**config.mk**
```make
export PLATFORM = ihp-sg13g2
export DESIGN_NAME = systolic_feeder
export DESIGN_NICKNAME = d
export VERILOG_FILES = /design/src/rtl/systolic_feeder.sv
export SDC_FILE = /design/constraint.sdc
export NUM_CORES = 1
export LEC_CHECK = 0
export ABC_AREA = 1
export BUFFER_PORTS_ARGS = -buffer_cell sg13g2_buf_4
export CORE_MARGIN = 24
export CORE_UTILIZATION = 55
export DETAILED_ROUTE_END_ITERATION = 10
export PLACE_DENSITY = 0.85
export SKIP_CTS_REPAIR_TIMING = 1
export SLEW_MARGIN = 40
export SYNTH_ARGS = -nofsm -noshare
export SYNTH_HDL_FRONTEND = slang
export SYNTH_SLANG_ARGS = --single-unit
```
**constraint.sdc**
```tcl
create_clock -name clk -period 1.3 [get_ports clk]
set_input_delay 0.26 -clock clk [delete_from_list [all_inputs] [get_ports clk]]
set_output_delay 0.26 -clock clk [all_outputs]
set_load 0.01 [all_outputs]
```
**src/rtl/systolic_feeder.sv**
```systemverilog
// systolic_feeder: operand buffer and skewed stream generator for an NxN systolic array.
// Holds matrices A and B, clears the array, streams A rows west / B columns north
// with diagonal skew, flushes until PE(N-1,N-1) has its last product, then pulses done.
module systolic_feeder #(
    parameter int unsigned DATA_W = 8,
    parameter int unsigned N      = 4,
    localparam int unsigned IDX_W = (N > 1) ? $clog2(N) : 1
) (
    input  logic                  clk,
    input  logic                  rst,
    input  logic                  wr_en,
    input  logic                  wr_sel,
    input  logic [IDX_W-1:0]      wr_row,
    input  logic [IDX_W-1:0]      wr_col,
    input  logic [DATA_W-1:0]     wr_data,
    output logic                  wr_err,
    input  logic                  start,
    output logic                  busy,
    output logic                  done,
    output logic                  arr_clr,
    output logic [N*DATA_W-1:0]   a_feed,
    output logic [N*DATA_W-1:0]   b_feed,
    output logic                  feed_valid
);

    localparam int unsigned CNT_W    = $clog2(2 * N);
    localparam int unsigned LANES_W  = N * DATA_W;
    localparam int unsigned FEED_END = 2 * N - 2;

    typedef enum logic [1:0] {
        S_IDLE,
        S_CLR,
        S_FEED,
        S_FLUSH
    } state_t;

    state_t              state;
    logic [CNT_W-1:0]    cnt;

    logic [DATA_W-1:0]   a_mem [N][N];
    logic [DATA_W-1:0]   b_mem [N][N];

    logic                wr_ok_c;
    logic                feed_nxt_c;
    logic [CNT_W-1:0]    t_nxt_c;
    logic [LANES_W-1:0]  a_skew_c;
    logic [LANES_W-1:0]  b_skew_c;

    // A write lands only in IDLE and only if no start is being taken on the same edge
    assign wr_ok_c = wr_en && (state == S_IDLE) && !start;

    // Feed counter value that the next cycle will present, and whether it is a feed cycle
    always_comb begin
        feed_nxt_c = 1'b0;
        t_nxt_c    = '0;
        if (state == S_CLR) begin
            feed_nxt_c = 1'b1;
        end else if ((state == S_FEED) && (cnt != CNT_W'(FEED_END))) begin
            feed_nxt_c = 1'b1;
            t_nxt_c    = cnt + CNT_W'(1);
        end
    end

    // Diagonal skew: lane i carries element (t - i) of its row/column, zero outside the matrix
    always_comb begin
        int d;
        d        = 0;
        a_skew_c = '0;
        b_skew_c = '0;
        for (int unsigned i = 0; i < N; i++) begin
            d = int'(t_nxt_c) - int'(i);
            if ((d >= 0) && (d < int'(N))) begin
                a_skew_c[i*DATA_W +: DATA_W] = a_mem[IDX_W'(i)][IDX_W'(d)];
                b_skew_c[i*DATA_W +: DATA_W] = b_mem[IDX_W'(d)][IDX_W'(i)];
            end
        end
    end

    // Operand buffers; frozen for the whole sequence because writes are refused while busy
    always_ff @(posedge clk or negedge rst) begin
        if (!rst) begin
            for (int unsigned r = 0; r < N; r++) begin
                for (int unsigned c = 0; c < N; c++) begin
                    a_mem[r][c] <= '0;
                    b_mem[r][c] <= '0;
                end
            end
        end else if (wr_ok_c) begin
            if (wr_sel) begin
                b_mem[wr_row][wr_col] <= wr_data;
            end else begin
                a_mem[wr_row][wr_col] <= wr_data;
            end
        end
    end

    // Sequencer with registered outputs: each state's outputs appear in the cycle it is entered
    always_ff @(posedge clk or negedge rst) begin
        if (!rst) begin
            state      <= S_IDLE;
            cnt        <= '0;
            busy       <= 1'b0;
            done       <= 1'b0;
            arr_clr    <= 1'b0;
            wr_err     <= 1'b0;
            feed_valid <= 1'b0;
            a_feed     <= '0;
            b_feed     <= '0;
        end else begin
            arr_clr    <= 1'b0;
            done       <= 1'b0;
            wr_err     <= wr_en && !wr_ok_c;
            feed_valid <= feed_nxt_c;
            a_feed     <= feed_nxt_c ? a_skew_c : '0;
            b_feed     <= feed_nxt_c ? b_skew_c : '0;
            case (state)
                S_IDLE: begin
                    if (start) begin
                        state   <= S_CLR;
                        busy    <= 1'b1;
                        arr_clr <= 1'b1;
                    end
                end
                S_CLR: begin
                    state <= S_FEED;
                    cnt   <= '0;
                end
                S_FEED: begin
                    if (cnt == CNT_W'(FEED_END)) begin
                        state <= S_FLUSH;
                        cnt   <= '0;
                    end else begin
                        cnt <= cnt + CNT_W'(1);
                    end
                end
                S_FLUSH: begin
                    if (cnt == CNT_W'(N)) begin
                        state <= S_IDLE;
                        cnt   <= '0;
                        busy  <= 1'b0;
                        done  <= 1'b1;
                    end else begin
                        cnt <= cnt + CNT_W'(1);
                    end
                end
                default: begin
                    state <= S_IDLE;
                    cnt   <= '0;
                    busy  <= 1'b0;
                end
            endcase
        end
    end

endmodule

```
* Word-level counts from Yosys, hierarchy flattened *
Index checks and enable logic that the tools add are counted.
W data, S select, Z words.

cells by class
  add/sub/neg operators = 4
  order comparisons = 16
  equal/unequal tests = 9
  mux-type cells = 58
  bitwise logic cells = 7
  reductions and logical operators = 19

operators by type and width
  cell                   count
  $bmux W32 S2           4
  $bwmux W128            2
  $mux W32               5
  $mux W8                19
  $bmux W8 S2            4
  $demux W32 S2          1
  $mux W24               2
  $mux W16               2
  $demux W8 S2           1
  $ge A2 B3 Y1 const B   4
  $ge A4 B1 Y1 const B   3
  $lt A4 B4 Y1 const B   3
  $mux W3                4
  $logic_and A1 B1 Y1    10
  $pmux W3 S3            1
  $mux W1                8
  $not A2 Y2             4
  $pmux W2 S4            1
  $sub A3 B2 Y4 const B  2
  $eq A3 B3 Y1 const B   2
  $ge A3 B3 Y1 const B   2
  $lt A3 B1 Y1 const B   2
  $mux W2                3
  $not A2 Y3             2
  other kinds (17)       22

word-level totals
  register bits = 330
  input bits = 17
  output and inout port bits = 69
  word-level logic and storage cells = 154

* Depth between registers and ports, before layout *
Gate-level depths: netlist (run 1).

  depth in word-level cells = 11
  depth in mapped cells = 12
  mapped depth without buffers = 8

* Worst setup path after synthesis (run 1) *
OpenSTA, ideal clock, no wires.

  kind = input port to flip-flop
  from = in wr_col[0]
  to = reg a_mem[40] (netlist name)
  setup time = 0.128 ns
  arrival time = 0.973 ns
  slack = 0.199 ns
  cell stages on the path = 6
  cell sequence = buf_4 > nand2b_1 > nor3_1 > nand2_2 > buf_4 > o21ai_1

between the ends
  longest elaborated chain between the ends = 8
  elaborated cells between the ends (all ways) = 9
  classes of those cells = 2 x order compare; 5 x mux; 1 x bitwise; 1 x reduce/logical

RTL lines
  element                                                                    line  source
  from (decl)                                                                14    input logic [IDX_W-1:0] wr_col,
  $not A2 Y3 (not written as such) *                                         92    a_mem[wr_row][wr_col] <= wr_data;
  $ge A3 B3 Y1 (not written as such) / $lt A3 B1 Y1 (equally long branches)  92
  $logic_and A1 B1 Y1 (not written as such)                                  92
  $mux W8 (not written as such)                                              92
  $demux W8 S2 *                                                             92
  $mux W32 (not written as such) *                                           92
  $demux W32 S2 *                                                            92
  $bwmux W128 *                                                              92
  to (signal, indexed assignment)                                            92
  to (decl)                                                                  40    logic [DATA_W-1:0] a_mem [N][N];

Every way passes the cells marked *; elsewhere a longest branch is shown, timed or not.
A chain may end at the register's enable or synchronous reset.

* Worst setup path in the final report (run 1) *
  from = reg state[1]
  to = reg a_feed[10]

between the ends
  longest elaborated chain between the ends = 11
  elaborated cells between the ends (all ways) = 17
  classes of those cells = 1 x add/sub; 2 x order compare; 2 x eq/ne; 9 x mux; 1 x bitwise; 2 x reduce/logical

RTL lines
  element                                      line  source
  from (decl)                                  37    state_t state;
  from (signal assigned)                       100   state <= S_IDLE;
  from (signal assigned)                       119   state <= S_CLR;
  from (signal assigned)                       125   state <= S_FEED;
  $eq A2 B2 Y1                                 58    end else if ((state == S_FEED) && (cnt != CNT_W'(FEED_END))) begin
  $logic_and A1 B1 Y1                          58
  $mux W3                                      58
  $mux W3                                      56    if (state == S_CLR) begin
  $sub A3 B1 Y4                                71    d = int'(t_nxt_c) - int'(i);
  $not A2 Y2 (not written as such)             73    a_skew_c[i*DATA_W +: DATA_W] = a_mem[IDX_W'(i)][IDX_W'(d)];
  $bmux W8 S2                                  73
  $mux W8 (not written as such) (2 in series)  73
  $mux W8                                      72    if ((d >= 0) && (d < int'(N))) begin
  $mux W32 *                                   114   a_feed <= feed_nxt_c ? a_skew_c : '0;
  to (signal assigned)                         114
  to (decl)                                    21    output logic [N*DATA_W-1:0] a_feed,

Every way passes the cells marked *; elsewhere a longest branch is shown, timed or not. The select of a mux whose other input is x is not followed.

==> results.sh, run 1 <==
export IMPL_setup_ws_ps=-82.7
export IMPL_wl_per_cell_um=30.4
export IMPL_crit_type="register to register"
export IMPL_startpoint="state[1]"
export IMPL_maxCapViolCount=0
export IMPL_synth_avg_cell_area_sq_um=17.3
export IMPL_fin_crit_sh_pct=106
export IMPL_cts_buffer_depth=3
export IMPL_hpwl_um=39700
export IMPL_metal2_usage_pct=24.3
export IMPL_ys_seq_area_share_pct=60.2
export IMPL_power_total_mw=30.7
export IMPL_use_metal3_pct=14.8
export IMPL_crit_fanout=8
export IMPL_drt_antenna_violating_nets=0
export IMPL_drt_vias_per_instance=6.76
export IMPL_root_buffer="buf_8"
export IMPL_hold_path_cell_count=3
export IMPL_drt_first_pass_iters=5
export IMPL_metal4_usage_pct=0.456
export IMPL_maxSlewHeadroom_pct=85.7
export IMPL_cts_sinks=330
export IMPL_grt_pass1_wl_um=83700
export IMPL_hp_class="primary input to register"
export IMPL_dieWidth_um=269
export IMPL_place_congestion=0.508
export IMPL_fmax_ghz=0.723
export IMPL_core_area_sq_um=47600
export IMPL_tns_ps=-492
export IMPL_cp_num_cells=11
export IMPL_rsz0062_at_grt="yes"
export IMPL_crit_slowest_cell="dfrbpq_2"
export IMPL_die_h_um=269
export IMPL_dieArea_sq_um=72400
export IMPL_clk_pin_slew_ps=30
export IMPL_grt_util_all_layers_pct=9.65
export IMPL_cts_tree="built"
export IMPL_skew_ps=9.47
export IMPL_p_leak_nw=1240
export IMPL_dr_total_vias=12778
export IMPL_start_kind="register"
export IMPL_report_final_hold_viol_count=0
export IMPL_path_common_cell="nand2_2"
export IMPL_postSynthCellCount=1553
export IMPL_rows=57
export IMPL_ir_worst_vdd_uv=26000
export IMPL_max_stage_delay_ps=210
export IMPL_busiest_layer="Metal2"
export IMPL_synth_area_sq_um=26900
export IMPL_diodes=0
export IMPL_synth_cell_types=22
export IMPL_ioPinCount=86
export IMPL_portBuffers=85
export IMPL_r2r_end="a_feed[10]"
export IMPL_cp_top_family="simple AND/OR/NAND/NOR gates"
export IMPL_reg2reg_depth=11
export IMPL_grt_max_degree=9
export IMPL_drc=0
export IMPL_finalSetupViolCount=24
export IMPL_path_cells="inv_2 > nor2_2 > nand2_2 > nand2_2 > nand2_2 > buf_8 > buf_16 > buf_16 > nand2_2 > nand3_1 > a21oi_2"
export IMPL_drt_iter0_drc=1263
export IMPL_post_route_min_period_ps=1380
export IMPL_yosysWarnings=1
export IMPL_cp_required_ps=1490
export IMPL_antenna_found_initial=0
export IMPL_power_density_nw_per_um2=943
export IMPL_cts_max_level=3
export IMPL_grt_overflow_total=0
export IMPL_synth_nets=1570
export IMPL_timing_rr_start="state[1]"
export IMPL_outcome="finished, violations left"
export IMPL_layout_nets=1901
export IMPL_wl_um=57400
export IMPL_synth_ff_latch_count=330
export IMPL_initial_core_util_pct=56.5
export IMPL_finalMaxSlewViolations=0
export IMPL_crit_path_end_kind="register"
export IMPL_crit_end="a_feed[10]"
export IMPL_syn_to_final_growth_pct=21.0
export IMPL_cp_num_buf_inv=4
export IMPL_r2r_setup_slack_ps=-80
export IMPL_nFillCells=1908
export IMPL_seq_area_sq_um=16200
export IMPL_arrival_ps=1570
export IMPL_worstSkewPairLatency_ps=320
export IMPL_violations="setup timing"
export IMPL_cts_buffers=51
export IMPL_drive_above_1_share_pct=19.2
export IMPL_drv_fanout=0
export IMPL_grt_pass1_vias=11978
export IMPL_num_tap_cells=0
export IMPL_tightest_slew_ps=358
export IMPL_multiInputGateArea_sq_um=8400
-- worst register-to-register path: stages (launching register included) --
cell and delay [ps]:
dfrbpq_2 210, inv_2 50, nor2_2 120, nand2_2 100, nand2_2 90, nand2_2 150
buf_8 130, buf_16 80, buf_16 70, nand2_2 30, nand3_1 150, a21oi_2 90
-- how the worst min path moves through the flow --
stage | start | endpoint
after floorplan | a_mem[117] | a_mem[117]
after global routing | wr_data[0] | a_mem[88]
after global placement | b_mem[8] | b_mem[8]
final | wr_data[0] | a_mem[88]
after CTS | wr_data[0] | a_mem[88]
after detailed placement | a_mem[119] | a_mem[119]
-- flip-flops by register name, summed over array words and instances, names as in the netlist --
name / count
a_mem: 128
b_mem: 128
a_feed: 32
b_feed: 32
cnt: 3
state: 2
arr_clr: 1
busy: 1
done: 1
feed_valid: 1
wr_err: 1
-- metrics by stage --
stage	hold WS, ps	std cells	utilization (%)	worst slack (ps)	cell area (sq um)
floorplan	265	1553	-	199	26900
global placement	276	1796	61.4	-80.7	29200
detailed placement	279	1798	61.4	-118	29200
CTS	151	1856	66.5	-70.8	31700
global route	139	1889	68.4	-116	32500
finish	178	1889	68.4	-82.7	32500
-- power by group --
part	switching [mW]	internal [mW]
clock network	2.99	5.95
registers	0.252	14.8
logic	3.81	2.85
total	7.06	23.6
-- cell families after synthesis --
group                  share of synthesized area, %
AO/OA/AOI/OAI                                  13.5
AND/OR/NAND/NOR                                17.4
buffers and inverters                          8.84
flip-flops                                     60.2
XOR/XNOR                                      0.108
-- final cells by class --
class                           count  area share, %
Clock buffer                       58           7.49
Inverter                          151           2.56
Sequential cell                   330           49.7
Multi-Input combinational cell    958           25.8
Timing Repair Buffer              392           14.4
-- cells in the mapped netlist --
library cell	count	area, sq um
o21ai_1	263	2390
nor2b_1	32	290
nand2_1	333	2420
dfrbpq_1	330	16200
nand2_2	37	403
a21oi_1	97	880
nand2b_1	5	45.4
nor4_2	3	65.3
a22oi_1	33	358
buf_2	9	81.6
nand3_1	130	1180
buf_4	30	435
nor2_2	4	43.5
buf_16	2	90.7
xnor2_1	2	29.0
nor2_1	6	43.5
buf_8	25	590
inv_2	4	29.0
buf_1	48	348
inv_1	147	800
nor3_1	3	27.2
nor3_2	10	163
-- cell usage in the layout (no fill, tap or decap) --
cell type	instances
a21oi_1	88
a21oi_2	9
a22oi_1	33
buf_1	163
buf_16	54
buf_2	62
buf_4	122
buf_8	49
dfrbpq_1	328
dfrbpq_2	2
inv_1	147
inv_2	3
inv_4	1
nand2_1	328
nand2_2	42
nand2b_1	4
nand2b_2	1
nand3_1	130
nor2_1	6
nor2_2	4
nor2b_1	32
nor3_1	3
nor3_2	10
nor4_2	3
o21ai_1	263
xnor2_1	2
-- routing by layer --
metal / routed length, um / vias up
Metal1: - / 6037
Metal5: 205 / -
Metal3: 24000 / 705
Metal2: 28900 / 6013
Metal4: 4340 / 23
(Power assumes the default switching activity.)
==> run 2, diff against run 1 <==
ABC_AREA = not set   (was 1)
==> run 2 against run 1 <==
- the run still ends with setup timing unresolved
- highest routed layer unchanged
- clock power shrank 0.7%
- final area is 3.2% lower
- largest cell class unchanged
- non-clock buffer count is 72 lower
==> results.sh, run 2 <==
export IMPL_outcome="finished, violations left"
export IMPL_violations="setup timing"
export IMPL_worstSkewPairLatency_ps=320
export IMPL_reg2reg_depth=7
export IMPL_synth_top_area_share_pct=62.2
export IMPL_dr_total_vias=9276
export IMPL_dieArea_sq_um=70500
export IMPL_drt_vias_per_instance=6.87
export IMPL_finalMaxSlewViolations=0
export IMPL_ys_top_cells_by_area="dfrbpq_1 62%, mux2_1 22%, a21oi_1 1.9%"
export IMPL_core_area_sq_um=46000
export IMPL_crit_slowest_cell="dfrbpq_2"
export IMPL_synth_ff_type="dfrbpq_1"
export IMPL_ys_seq_area_share_pct=62.2
export IMPL_final_cell_mix="329 x dfrbpq_1, 321 x mux2_1, 129 x buf_1"
export IMPL_synth_cell_types=29
export IMPL_power_density_nw_per_um2=972
export IMPL_cts_sinks=330
export IMPL_portBuffers=85
export IMPL_seq_area_sq_um=16200
export IMPL_power_total_mw=30.6
export IMPL_r2r_setup_slack_ps=-3
export IMPL_rsz0062_at_grt="yes"
export IMPL_diodes=0
export IMPL_grt_max_degree=9
export IMPL_root_buffer="buf_8"
export IMPL_wl_um=48800
export IMPL_mostFrequentLayoutCell="dfrbpq_1"
export IMPL_num_tap_cells=0
export IMPL_synth_top_cell_by_area="dfrbpq_1"
export IMPL_hold_start="wr_en"
export IMPL_cp_required_ps=1490
export IMPL_drc=0
export IMPL_ioPinCount=86
export IMPL_hp_class="primary input to register"
export IMPL_crit_path_end_kind="register"
export IMPL_final_area_sq_um=31500
export IMPL_crit_type="register to register"
export IMPL_cp_top_family="simple AND/OR/NAND/NOR gates"
export IMPL_synth_ff_latch_count=330
export IMPL_grt_util_all_layers_pct=9.09
export IMPL_fin_crit_sh_pct=100
export IMPL_yosysWarnings=1
export IMPL_route_metal4_wl_um=1370
export IMPL_placed_cell_area_sq_um=28900
export IMPL_layout_nets=1363
export IMPL_nFillCells=1842
export IMPL_cp_num_buf_inv=3
export IMPL_startpoint="state[1]"
export IMPL_drt_iter0_drc=617
export IMPL_grt_pass1_vias=10053
export IMPL_place_ws_ps=-122
export IMPL_path_cells="nor3_2 > buf_2 > nand3_1 > buf_4 > nor3_2 > buf_8 > mux2_1"
export IMPL_top_regs="a_mem: 128 flops, b_mem: 128 flops"
export IMPL_maxSlewHeadroom_pct=88.9
export IMPL_grt_overflow_total=0
export IMPL_top_layer="Metal5"
export IMPL_fmax_ghz=0.767
export IMPL_drive_above_1_share_pct=20.1
export IMPL_wl_per_cell_um=36.1
export IMPL_tightest_slew_ps=279
export IMPL_drt_first_pass_iters=5
export IMPL_synth_most_common_cell="dfrbpq_1"
export IMPL_r2r_end="a_mem[19]"
export IMPL_dieWidth_um=265
export IMPL_report_final_hold_viol_count=0
export IMPL_timing_hold_ws_ps=152
export IMPL_timing_rr_start="state[1]"
export IMPL_ir_worst_vdd_uv=12600
export IMPL_cts_buffer_depth=3
export IMPL_post_route_min_period_ps=1300
export IMPL_setup_ws_ps=-3.37
export IMPL_multiInputGateArea_sq_um=8800
export IMPL_p_leak_nw=1200
export IMPL_postSynthCellCount=1089
export IMPL_max_stage_delay_ps=180
export IMPL_skew_ps=7.80
export IMPL_cts_tree="built"
export IMPL_synth_avg_cell_area_sq_um=23.9
export IMPL_finalSetupViolCount=1
export IMPL_antenna_found_initial=0
export IMPL_grt_pass1_wl_um=74400
export IMPL_synth_common_cells="330 x dfrbpq_1, 321 x mux2_1, 66 x buf_1"
export IMPL_metal2_length_um=25700
export IMPL_place_congestion=0.505
export IMPL_start_kind="register"
export IMPL_syn_to_final_growth_pct=21.0
export IMPL_clk_pin_slew_ps=30
export IMPL_cts_buffers=51
export IMPL_drv_fanout=0
export IMPL_arrival_ps=1490
export IMPL_synth_area_sq_um=26000
export IMPL_cts_max_level=3
export IMPL_cp_num_cells=7
export IMPL_crit_fanout=8
export IMPL_route_metal3_wl_um=21800
export IMPL_hpwl_um=35300
export IMPL_crit_end="a_mem[19]"
export IMPL_path_common_cell="nor3_2"
export IMPL_maxCapViolCount=0
export IMPL_synth_nets=1106
export IMPL_rows=56
export IMPL_initial_core_util_pct=56.5
export IMPL_drt_antenna_violating_nets=0
export IMPL_die_h_um=265
## run 2: final cells by class
cell class                      instances  area share (%)
Sequential cell                       330            51.4
Multi-Input combinational cell        623            28.0
Timing Repair Buffer                  320            12.6
Clock buffer                           58            7.74
Inverter                               20           0.346
## run 2: how the worst min path moves through the flow
stage,to,slack (ps),cells past startpoint
3_5_place_dp,b_feed[4],280,2
3_3_place_gp,b_feed[2],280,2
4_1_cts,wr_err,140,2
2_1_floorplan,b_feed[0],270,2
6_report,wr_err,150,2
5_1_grt,wr_err,130,2
## run 2: worst reg2reg max path, stage by stage (launching register included)
cell      delay, ps
dfrbpq_2        180
nor3_2          170
buf_2           150
nand3_1         110
buf_4           120
nor3_2          130
buf_8           130
mux2_1          180
## run 2: power by group
| part | internal [mW] | switching [mW] |
|---|---|---|
| registers | 15.3 | 0.345 |
| clock network | 5.95 | 2.94 |
| logic | 2.94 | 3.14 |
## run 2: cells by family after synthesis
family	after synthesis	synth area share (%)
flops	330	62.2
mux	321	22.4
compound gates	160	6.19
simple gates	141	4.95
buf+inv	136	4.24
xor+xnor	1	0.0558
## run 2: per-layer routing
metal,global-route usage [%],vias to the layer above
Metal4,0.302,5
Metal2,22.2,4420
Metal5,0,-
Metal1,-,4634
Metal3,14.6,217
## run 2: per-stage QoR
step / utilization (%) / instances / setup TNS (ps)
floorplan: - / 1089 / 0
global placement: 62.8 / 1292 / -10590
detailed placement: 62.8 / 1292 / -15290
CTS: 68.1 / 1350 / -502
global route: 68.4 / 1351 / -2040
finish: 68.4 / 1351 / -3.37
==> run 3, diff against run 2 <==
==> constraint.sdc (replaced) <==
create_clock -name clk -period 1.3 [get_ports clk]
set_input_delay 0.195 -clock clk [delete_from_list [all_inputs] [get_ports clk]]
set_output_delay 0.195 -clock clk [all_outputs]
set_load 0.01 [all_outputs]
==> run 3 against run 2 <==
- routed wire length decreased by 2.0%
- clock skew increased by 4.7 ps
- via count decreased by 0.93%
- first-iteration DRC count decreased by 18%
- flip-flop and latch count unchanged
- worst hold slack got worse by 93 ps
- the run now ends clean
- largest power group unchanged
- sequential power about the same
- total power decreased by 1.0%
- combinational power decreased by 5.6%
==> results.sh, run 3 (same netlist as run 2, synthesis figures left out) <==
export IMPL_r2r_setup_slack_ps=40
export IMPL_drt_first_pass_iters=4
export IMPL_place_ws_ps=-52.3
export IMPL_fmax_ghz=0.796
export IMPL_reg2reg_depth=6
export IMPL_antenna_found_initial=0
export IMPL_cts_tree="built"
export IMPL_grt_pass1_wl_um=73300
export IMPL_hold_path_cell_count=2
export IMPL_timing_hold_ws_ps=59.3
export IMPL_p_sw_share_pct=20.9
export IMPL_cts_max_level=3
export IMPL_p_int_mw=23.9
export IMPL_power_density_nw_per_um2=970
export IMPL_die_h_um=265
export IMPL_top_regs="a_mem: 128 flops, b_mem: 128 flops"
export IMPL_report_final_hold_viol_count=0
export IMPL_post_route_min_period_ps=1260
export IMPL_arrival_ps=1430
export IMPL_p_leak_nw=1220
export IMPL_core_area_sq_um=46000
export IMPL_cts_sinks=330
export IMPL_p_sw_mw=6.34
export IMPL_root_buffer="buf_8"
export IMPL_skew_ps=12.5
export IMPL_cp_required_ps=1470
export IMPL_rows=56
export IMPL_outcome="finished, final reports clean"
export IMPL_dr_total_vias=9190
export IMPL_hold_start="start"
export IMPL_drc=0
export IMPL_dieWidth_um=265
export IMPL_drt_antenna_violating_nets=0
export IMPL_drive_above_1_share_pct=20.1
export IMPL_rsz0062_at_grt="yes"
export IMPL_initial_core_util_pct=56.5
export IMPL_timing_rr_start="state[0]"
export IMPL_pwr_share_clk_pct=29.4
export IMPL_drt_iter0_drc=508
export IMPL_cts_buffers=51
export IMPL_ioPinCount=86
export IMPL_mostFrequentLayoutCell="dfrbpq_1"
export IMPL_fin_crit_sh_pct=96.6
export IMPL_diodes=0
export IMPL_finalMaxSlewViolations=0
export IMPL_wl_um=47900
export IMPL_route_metal4_wl_um=1050
export IMPL_place_congestion=0.494
export IMPL_finalSetupViolCount=0
export IMPL_final_area_sq_um=31200
export IMPL_syn_to_final_growth_pct=20.0
export IMPL_ir_worst_vdd_uv=17700
export IMPL_top_layer="Metal4"
export IMPL_grt_pass1_vias=9899
export IMPL_wl_per_cell_um=35.6
export IMPL_placed_cell_area_sq_um=28600
export IMPL_drt_vias_per_instance=6.83
export IMPL_maxCapViolCount=0
export IMPL_final_cell_mix="329 x dfrbpq_1, 321 x mux2_1, 125 x buf_1"
export IMPL_dp_cells=1281
export IMPL_crit_path_end_kind="register"
export IMPL_metal2_length_um=25200
export IMPL_drv_fanout=0
export IMPL_grt_max_degree=9
export IMPL_route_metal3_wl_um=21600
export IMPL_worstSkewPairLatency_ps=320
export IMPL_grt_overflow_total=0
export IMPL_layout_nets=1357
export IMPL_crit_type="register to register"
export IMPL_r2r_end="a_feed[10]"
export IMPL_holdPathEnd="arr_clr"
export IMPL_start_kind="register"
export IMPL_num_tap_cells=0
export IMPL_tns_ps=0
export IMPL_crit_fanout=8
export IMPL_power_frac_comb_pct=19.0
export IMPL_fin_cells=1345
export IMPL_setup_ws_ps=43.9
export IMPL_clk_pin_slew_ps=30
export IMPL_hp_class="primary input to register"
export IMPL_grt_util_all_layers_pct=8.90
export IMPL_tightest_slew_ps=250
export IMPL_hpwl_um=34800
export IMPL_maxSlewHeadroom_pct=90.0
export IMPL_portBuffers=85
export IMPL_pwr_share_seq_pct=51.6
export IMPL_cts_buffer_depth=3
export IMPL_dieArea_sq_um=70500
-- run 3: cell types whose count changed in the layout (fill, tap and decap cells not counted), sizes merged --
cell | before | now
buf | 378 | 372
-- run 3: power groups by stage --
stage                     Clock, mW  Combinational (mW)  Sequential [mW]
after floorplan                   0                2.96             15.7
after global placement            0                5.49             15.7
after detailed placement          0                5.60             15.7
after CTS                      8.93                5.68             15.6
after global routing           9.28                6.20             15.7
final                          8.90                5.74             15.6
-- run 3: critical path: stages (launching register included) --
cell      delay (ps)
dfrbpq_1         180
buf_1            110
nand2b_2         140
nor4_2           210
buf_2            180
buf_2            140
a221oi_1         140
-- run 3: worst max path at each step --
stage,startpoint,endpoint,depth (start not counted)
after floorplan,state[0],a_mem[40],6
after global placement,start,a_mem[113],8
after detailed placement,start,a_mem[117],8
after CTS,state[0],a_mem[53],7
after global routing,state[1],a_mem[87],7
final,state[0],a_feed[10],6
-- run 3: metrics by stage --
| stage | utilization (%) | power [mW] |
|---|---|---|
| floorplan | - | 18.6 |
| global placement | 62.2 | 21.2 |
| detailed placement | 62.2 | 21.3 |
| CTS | 67.5 | 30.2 |
| global route | 67.8 | 31.2 |
| finish | 67.8 | 30.3 |
-- run 3: cell type report --
type | count | area [sq um]
Sequential cell | 330 | 16200
Fill cell | 1829 | 14800
Multi-Input combinational cell | 623 | 8790
Timing Repair Buffer | 314 | 3710
Clock buffer | 58 | 2430
Inverter | 20 | 109
-- run 3: layer usage --
layer	vias to the layer above	global-route usage, %
Metal5	-	0
Metal4	0	0
Metal3	192	14.5
Metal2	4372	21.8
Metal1	4626	-
